<file path="src/rtl/ttl_pkg.sv">
// Shared definitions for the TTL gate models: gate-function encodings and the
// power-good qualification used by every package model.
package ttl_pkg;

  localparam logic [2:0] MODE_NAND = 3'b000;
  localparam logic [2:0] MODE_NOR  = 3'b001;
  localparam logic [2:0] MODE_AND  = 3'b010;
  localparam logic [2:0] MODE_OR   = 3'b011;
  localparam logic [2:0] MODE_XOR  = 3'b100;
  localparam logic [2:0] MODE_XNOR = 3'b101;

  // Unknown or floating supply pins count as not powered.
  function automatic logic ttl_pg(input logic vcc, input logic gnd);
    return (vcc === 1'b1) && (gnd === 1'b0);
  endfunction

  function automatic logic ttl_mode_illegal(input logic [2:0] mode);
    return (mode > MODE_XNOR);
  endfunction

endpackage

</file>
<file path="src/rtl/sn74xx_gate_bank_if.sv">
// Pin bundle of the parametrised TTL gate package: supply, inputs and outputs.
interface sn74xx_gate_bank_if #(
  parameter int CHANNELS = 4,
  parameter int WIDTH    = 2
);
  logic                         vcc;
  logic                         gnd;
  logic [2:0]                   mode;
  logic [CHANNELS*WIDTH-1:0]    a;
  logic [CHANNELS-1:0]          y;
  logic                         y_valid;
  logic                         mode_err;
  logic                         pwr_lost;

  modport master (output vcc, gnd, mode, a, input y, y_valid, mode_err, pwr_lost);
  modport slave  (input vcc, gnd, mode, a, output y, y_valid, mode_err, pwr_lost);
endinterface

</file>
<file path="src/rtl/ttl_delay_line.sv">
// Register chain modelling propagation delay; the whole chain freezes while hold=1.
module ttl_delay_line #(
  parameter int W     = 1,
  parameter int DEPTH = 1
) (
  input  logic         clk,
  input  logic         rst,
  input  logic         hold,
  input  logic [W-1:0] din,
  output logic [W-1:0] dout,
  output logic [W-1:0] dout_d
);

  logic [W-1:0] stage_q [DEPTH];
  logic [W-1:0] stage_d [DEPTH];

  always_comb begin
    for (int i = 0; i < DEPTH; i++) begin
      stage_d[i] = stage_q[i];
    end
    if (!hold) begin
      stage_d[0] = din;
      for (int i = 1; i < DEPTH; i++) begin
        stage_d[i] = stage_q[i-1];
      end
    end else begin
      stage_d[0] = stage_q[0];
    end
  end

  always_ff @(posedge clk) begin
    if (rst) begin
      for (int i = 0; i < DEPTH; i++) begin
        stage_q[i] <= {W{1'b0}};
      end
    end else begin
      for (int i = 0; i < DEPTH; i++) begin
        stage_q[i] <= stage_d[i];
      end
    end
  end

  assign dout   = stage_q[DEPTH-1];
  assign dout_d = stage_d[DEPTH-1];

endmodule

</file>
<file path="src/rtl/sn74xx_gate_bank.sv">
// Parametrised multi-gate TTL package with run-time gate function and pipelined delay.
// Optional feature macro: SN74XX_TOGGLE_CNT_EN adds the toggle_cnt output.
module sn74xx_gate_bank
  import ttl_pkg::*;
#(
  parameter int CHANNELS   = 4,
  parameter int WIDTH      = 2,
  parameter int TPD_CYCLES = 1
) (
  input  logic                clk,
  input  logic                rst,
`ifdef SN74XX_TOGGLE_CNT_EN
  output logic [15:0]         toggle_cnt,
`endif
  sn74xx_gate_bank_if.slave   bus
);

  localparam int FW = $clog2(TPD_CYCLES + 1);
  localparam logic [FW-1:0] FILL_MAX = FW'(TPD_CYCLES);

  logic                pg_s;
  logic [CHANNELS-1:0] gate_s;
  logic [CHANNELS-1:0] y_s;
  logic [CHANNELS-1:0] y_next_s;
  logic [FW-1:0]       fill_q, fill_d;
  logic                y_valid_q, y_valid_d;
  logic                mode_err_q, mode_err_d;
  logic                pwr_lost_q, pwr_lost_d;

  assign pg_s = ttl_pg(bus.vcc, bus.gnd);

  always_comb begin
    gate_s = {CHANNELS{1'b0}};
    for (int k = 0; k < CHANNELS; k++) begin
      case (bus.mode)
        MODE_NAND: gate_s[k] = ~(&bus.a[k*WIDTH +: WIDTH]);
        MODE_NOR:  gate_s[k] = ~(|bus.a[k*WIDTH +: WIDTH]);
        MODE_AND:  gate_s[k] =   &bus.a[k*WIDTH +: WIDTH];
        MODE_OR:   gate_s[k] =   |bus.a[k*WIDTH +: WIDTH];
        MODE_XOR:  gate_s[k] =   ^bus.a[k*WIDTH +: WIDTH];
        MODE_XNOR: gate_s[k] = ~(^bus.a[k*WIDTH +: WIDTH]);
        default:   gate_s[k] = ~(&bus.a[k*WIDTH +: WIDTH]);
      endcase
    end
  end

  ttl_delay_line #(.W(CHANNELS), .DEPTH(TPD_CYCLES)) u_delay (
    .clk    (clk),
    .rst    (rst),
    .hold   (!pg_s),
    .din    (gate_s),
    .dout   (y_s),
    .dout_d (y_next_s)
  );

  // Fill counter restarts on power loss so y_valid only returns once the chain is refilled.
  always_comb begin
    if (!pg_s) begin
      fill_d = {FW{1'b0}};
    end else if (fill_q != FILL_MAX) begin
      fill_d = fill_q + FW'(1);
    end else begin
      fill_d = fill_q;
    end
    y_valid_d  = (fill_d == FILL_MAX);
    pwr_lost_d = !pg_s;
    mode_err_d = mode_err_q | (pg_s & ttl_mode_illegal(bus.mode));
  end

  always_ff @(posedge clk) begin
    if (rst) begin
      fill_q     <= {FW{1'b0}};
      y_valid_q  <= 1'b0;
      mode_err_q <= 1'b0;
      pwr_lost_q <= 1'b0;
    end else begin
      fill_q     <= fill_d;
      y_valid_q  <= y_valid_d;
      mode_err_q <= mode_err_d;
      pwr_lost_q <= pwr_lost_d;
    end
  end

  assign bus.y        = y_s;
  assign bus.y_valid  = y_valid_q;
  assign bus.mode_err = mode_err_q;
  assign bus.pwr_lost = pwr_lost_q;

`ifdef SN74XX_TOGGLE_CNT_EN
  logic [15:0] toggle_cnt_q, toggle_cnt_d;

  // A change counts when the post-edge y differs and is flagged valid.
  always_comb begin
    if (y_valid_d && (y_next_s != y_s) && (toggle_cnt_q != 16'hFFFF)) begin
      toggle_cnt_d = toggle_cnt_q + 16'd1;
    end else begin
      toggle_cnt_d = toggle_cnt_q;
    end
  end

  always_ff @(posedge clk) begin
    if (rst) begin
      toggle_cnt_q <= 16'd0;
    end else begin
      toggle_cnt_q <= toggle_cnt_d;
    end
  end

  assign toggle_cnt = toggle_cnt_q;
`else
  logic unused_s;
  assign unused_s = ^y_next_s;
`endif

endmodule

</file>
<file path="src/flat_wrapper.sv">
// flat-port wrapper written by rule: the top's interface ports become plain ports
module sn74xx_gate_bank_flat import ttl_pkg::*;
#(
  parameter int CHANNELS   = 4,
  parameter int WIDTH      = 2,
  parameter int TPD_CYCLES = 1
)
  (clk, rst, bus_vcc, bus_gnd, bus_mode, bus_a, bus_y, bus_y_valid, bus_mode_err, bus_pwr_lost);
  sn74xx_gate_bank_if #(.CHANNELS(CHANNELS), .WIDTH(WIDTH)) bus_i ();
  input  logic clk;
  input  logic rst;
  input wire logic [$bits(bus_i.vcc)-1:0] bus_vcc;
  input wire logic [$bits(bus_i.gnd)-1:0] bus_gnd;
  input wire logic [$bits(bus_i.mode)-1:0] bus_mode;
  input wire logic [$bits(bus_i.a)-1:0] bus_a;
  output wire logic [$bits(bus_i.y)-1:0] bus_y;
  output wire logic [$bits(bus_i.y_valid)-1:0] bus_y_valid;
  output wire logic [$bits(bus_i.mode_err)-1:0] bus_mode_err;
  output wire logic [$bits(bus_i.pwr_lost)-1:0] bus_pwr_lost;
  assign bus_i.vcc = bus_vcc;
  assign bus_i.gnd = bus_gnd;
  assign bus_i.mode = bus_mode;
  assign bus_i.a = bus_a;
  assign bus_y = bus_i.y;
  assign bus_y_valid = bus_i.y_valid;
  assign bus_mode_err = bus_i.mode_err;
  assign bus_pwr_lost = bus_i.pwr_lost;
  sn74xx_gate_bank #(.CHANNELS(CHANNELS), .WIDTH(WIDTH), .TPD_CYCLES(TPD_CYCLES)) u_core (.clk(clk), .rst(rst), .bus(bus_i));
endmodule
</file>
<file path="config.mk">
export PLATFORM = ihp-sg13g2
export DESIGN_NAME = sn74xx_gate_bank_flat
export DESIGN_NICKNAME = d
export VERILOG_FILES = /design/src/rtl/ttl_pkg.sv /design/src/rtl/sn74xx_gate_bank_if.sv /design/src/rtl/ttl_delay_line.sv /design/src/rtl/sn74xx_gate_bank.sv /design/src/flat_wrapper.sv
export SDC_FILE = /design/constraint.sdc
export NUM_CORES = 1
export LEC_CHECK = 0
export BUFFER_PORTS_ARGS = -buffer_cell sg13g2_buf_1
export CAP_MARGIN = 20
export CELL_PAD_IN_SITES_DETAIL_PLACEMENT = 2
export CELL_PAD_IN_SITES_GLOBAL_PLACEMENT = 2
export CORE_AREA = 20 20 83 86
export DETAILED_ROUTE_END_ITERATION = 7
export DIE_AREA = 0 0 103 106
export MAX_ROUTING_LAYER = Metal4
export PLACE_DENSITY_LB_ADDON = 0.1
export SLEW_MARGIN = 20
export SYNTH_ARGS = -nofsm -noshare
export SYNTH_HDL_FRONTEND = slang
export SYNTH_SLANG_ARGS = --single-unit
</file>
<file path="constraint.sdc">
create_clock -name clk -period 0.9 [get_ports clk]
set_clock_uncertainty 0.2 [all_clocks]
set_input_delay 0.09 -clock clk [delete_from_list [all_inputs] [get_ports clk]]
set_output_delay 0.09 -clock clk [all_outputs]
set_load 0.02 [all_outputs]
</file>
=== After elaboration in Yosys (flattened, before gate mapping) ===
Memories as Yosys holds them, arrays and structs flattened.
Cells that the tools add are included.
Widths: inputs -> output; s select.

* Magnitude comparators: 1
* Reduce and logical (&&, ||, !) cells: 16
* $add $sub $neg: 1
* Bitwise gates (word level): 15
* Eq/ne operators: 7
* Multiplexer cells: 11

{| class="wikitable"
|+ Operators by type and width
! cell !! count
|-
| $pmux 1 s5 || 4
|-
| $not 1->1 || 13
|-
| $reduce_or 2->1 || 5
|-
| $mux 4 || 2
|-
| $reduce_and 2->1 || 4
|-
| $reduce_xor 2->1 || 4
|-
| $eq 3x2->1 const B || 2
|-
| $eq 3x3->1 const B || 2
|-
| $mux 1 || 5
|-
| $reduce_or 4->1 || 1
|-
| $eq 3x1->1 const B || 1
|-
| $gt 3x3->1 const B || 1
|-
| $eqx 1x1->1 const B || 2
|-
| $add 1x1->1 const B || 1
|-
| $and 1x1->1 || 1
|-
| $logic_and 1x1->1 || 1
|-
| $logic_not 1->1 || 1
|-
| $or 1x1->1 || 1
|}

* Input bits: 15
* Memories kept: 1
* Memory bits (writable): 4
* Word-level logic and storage cells: 55
* Bits in registers: 3

{| class="wikitable"
|+ Memory list
! name !! depth !! width !! rd ports !! clocked after Yosys merged registers in !! write ports !! line !! RTL
|-
| u_core.u_delay.stage_q || 1 || 4 || 1 || 0 || 1 || ttl_delay_line.sv:14 || <nowiki>logic [W-1:0] stage_q [DEPTH];</nowiki>
|}

=== Depth between registers and ports, before layout ===
* Word-level depth: 5
* Gate-level depth with buffers: 6
* Mapped depth without buffers: 4

=== Cells and area by module ===
A second synthesis with hierarchy kept.

* Cell total of the unflattened synthesis: 72
* Area total of the unflattened synthesis: 1123.1 um^2

{| class="wikitable"
|+ Modules (own cells, without submodules)
! module !! cells an instance !! area each (um^2) !! seq. area each (um^2) !! times used
|-
| sn74xx_gate_bank || 59 || 803.8 || 147.0 || 1
|-
| ttl_delay_line || 13 || 319.3 || 196.0 || 1
|}

=== Least setup slack after synthesis ===
OpenSTA, ideal clock, no wires.

* Path type: in2reg
* Start: input bus_mode[1]
* End: memory u_core.u_delay.stage_q[0][3] in the netlist's numbering
* Library setup time: 0.127 ns
* Data arrival time: 0.489 ns
* Buffers on the path: 1
* Setup slack: 0.084 ns
* Stages: 5
* Cell sequence: buf_8 -> nand2b_2 -> a22oi_1 -> a21oi_1 -> o21ai_1

* Word-level cells in the longest chain between the ends: 4
* Elaborated cells between the ends (all ways): 8
* Classes of those cells: 5 x eq/ne; 3 x mux

{| class="wikitable"
|+ Ends and longest elaborated chain
! item !! line !! RTL
|-
| start: declaration || flat_wrapper.sv:14 || <nowiki>input wire logic [$bits(bus_i.mode)-1:0] bus_mode;</nowiki>
|-
| $eq 3x1->1, or another cell as far along || sn74xx_gate_bank.sv:35 || <nowiki>case (bus.mode)</nowiki>
|-
| $pmux 1 s5 * || sn74xx_gate_bank.sv:35 ||
|-
| $mux 4 * || ttl_delay_line.sv:21 || <nowiki>if (!hold) begin</nowiki>
|-
| $mux 4 (no line) * || n/a ||
|-
| end: declaration || ttl_delay_line.sv:14 ||
|}

Every way passes the cells marked *; elsewhere a longest branch is shown, timed or not.

=== Worst setup path after layout ===
* Start: input bus_mode[2]
* End: memory u_core.u_delay.stage_q[0][0] in the netlist's numbering

Same word-level chain as after synthesis.

==> results.ini <==
[timing]
finalSetupTns_ns = 0
slew_viol_final = 0
period_needed_ns = 0.826
rsz0062_at_grt = no
timing.fmax_ghz = 1.21
tightest_slew_ns = 0.154
finalHoldViolCount = 0
hold-worst-slack_ns = 0.0136
setup_violations = 0
min_period_over_period = 0.918
relSlewSlack = 0.939
drv_fanout = 0

[cells_and_area]
antenna_cells = 0
nets = 129
drive_gt1_frac = 0.142
nFillCells = 289
area_growth_pct = 20.6
final_cell_mix = buf_1, o21ai_1, a21oi_1
multi_input_area_um2 = 557
regArea_um2 = 343
final_common_cell = buf_1

[grt]
grt.busiest_layer = Metal2
grt_max_degree = 9
grt_use_metal4 = 0
grt_use_metal3 = 0.0481
grt_pass1_wl_um = 3850
grt_usage = 0.0474
antenna_found_initial = 0
first_global_vias = 629
overflow = 0
use_metal2 = 0.0938

[placed_design]
port_buffers = 21
gp_congestion = 0.602
dp_hpwl_um = 2170

[status]
outcome = complete, no violations

[synth]
ys_ff_latch = 7
syn_area_um2 = 1090
yosysSeqAreaShare = 0.316
synth-warning-count = 1
synth.largest_area_cell = dfrbpq_1
syn_avg_cell_area_um2 = 14.9
ys_top_cells_by_area = dfrbpq_1, o21ai_1, buf_16, a21oi_1, buf_8
netlist.area_leader.share = 0.316
yosysUniqueCellTypes = 20
synthCells = 73

[die]
core_um2 = 3770
io_pins = 22
dieArea_um2 = 10900
die_y_um = 106
fp-row-count = 16
well_tap_count = 0
start_util = 0.287
die_x_um = 103

[cts]
cts_buffers = 3
post-cts-setup-buffers = 0
post_cts_resized = 0
cts_tree = built
clk_latency_ns = 0.15
clock_path_buffers = 2
clkSinkCount = 7
clock-root-buffer = buf_2
h-tree-depth = 1
clk_pin_slew_ns = 0.05
ctsHoldBuffers = 0

[pwr]
irDropWorstVdd_uv = 1860
p_per_area_nw_per_um2 = 565
leakage_uw = 0.153

[flow_run]
cap_violations = 0

[drt]
wl_per_cell_um = 22.7
ant_nets = 0
drtIter0Drc = 16
drc_errors = 0
vias = 599
drt_pass1_iterations = 4
routed_via_density = 5.30
drt_wl_total_um = 2570

[critical_path]
cp.arrival_ns = 0.66
critPathMaxFanout = 3
startpoint_type = primary input
path_class = primary input to register
cp.required_ns = 0.74
endpoint_kind = register

[worst_hold_path]
hold_class = primary input to register

==> logic make-up after synthesis <==
family                    share of synthesized area
AOI/OAI and AO/OA                             0.232
xor gates and xnor gates                     0.0134
buffers and inverters                         0.164
DFF                                           0.316
other                                       0.00669
and+or+nand+nor                               0.268
==> registers in the layout (all words and copies together) (netlist names) <==
signal / count
u_core.fill_q: 1
u_core.bus.mode_err: 1
u_core.bus.pwr_lost: 1
u_core.u_delay.stage_q: 4
==> synth_stat cells <==
cell type and instances:
o21ai_1 11, a21oi_1 8, dfrbpq_1 7, nand2_1 7, a221oi_1 4, and2_1 3
buf_8 3, inv_1 3, nand2b_1 3, nand3_1 3, nand4_1 3, nor2_1 3
nor2_2 3, nor2b_2 3, a22oi_1 2, buf_16 2, nor2b_1 2, nand2b_2 1
tiehi 1, xnor2_1 1
==> metrics by stage <==
stage / utilization / setup WS, ns / total power [uW] / instance area, um2 / std cells
after floorplan: - / 0.0845 / 553 / 1130 / 79
after global placement: 0.338 / -0.0887 / 597 / 1270 / 109
after detailed placement: 0.338 / -0.116 / 601 / 1270 / 109
after CTS: 0.346 / 0.0590 / 752 / 1310 / 113
after global routing: 0.347 / 0.00661 / 783 / 1310 / 113
final: 0.347 / 0.0738 / 739 / 1310 / 113
==> worst paths after layout <==
path                                                    from  slack (ns)                            to  cells after the start
worst max-delay path                             bus_mode[2]        0.07  u_core.u_delay.stage_q[0][0]                      5
worst min-delay path                                 bus_gnd        0.01                 u_core.fill_q                      3
worst max register to register           u_core.bus.mode_err        0.29           u_core.bus.mode_err                      2
worst min register to register  u_core.u_delay.stage_q[0][3]        0.08  u_core.u_delay.stage_q[0][3]                      2
==> power by group <==
group | total, uW | internal, uW | switching [uW]
Sequential | 442 | 439 | 3.38
Clock | 145 | 69.2 | 75.9
Combinational | 151 | 66.6 | 84.6
Total | 739 | 575 | 164
==> critical path, stage by stage <==
cell	delay, ns
buf_1	0.09
nor2b_2	0.15
nand2b_1	0.07
a221oi_1	0.17
o21ai_1	0.09
==> per-layer routing <==
metal	vias to the layer above	routed length, um
Metal5	-	0
Metal4	0	27
Metal3	6	1020
Metal2	259	1510
Metal1	334	-
==> layout make-up <==
cell class,instances,area share
flip-flops and latches,7,0.262
repair buffers,35,0.236
multi-input cells,57,0.426
clock inverters,1,0.00416
inverters,3,0.0125
clock buffers,3,0.0208
tie cells,7,0.0388
No activity file was read; power rests on OpenSTA's default activity.
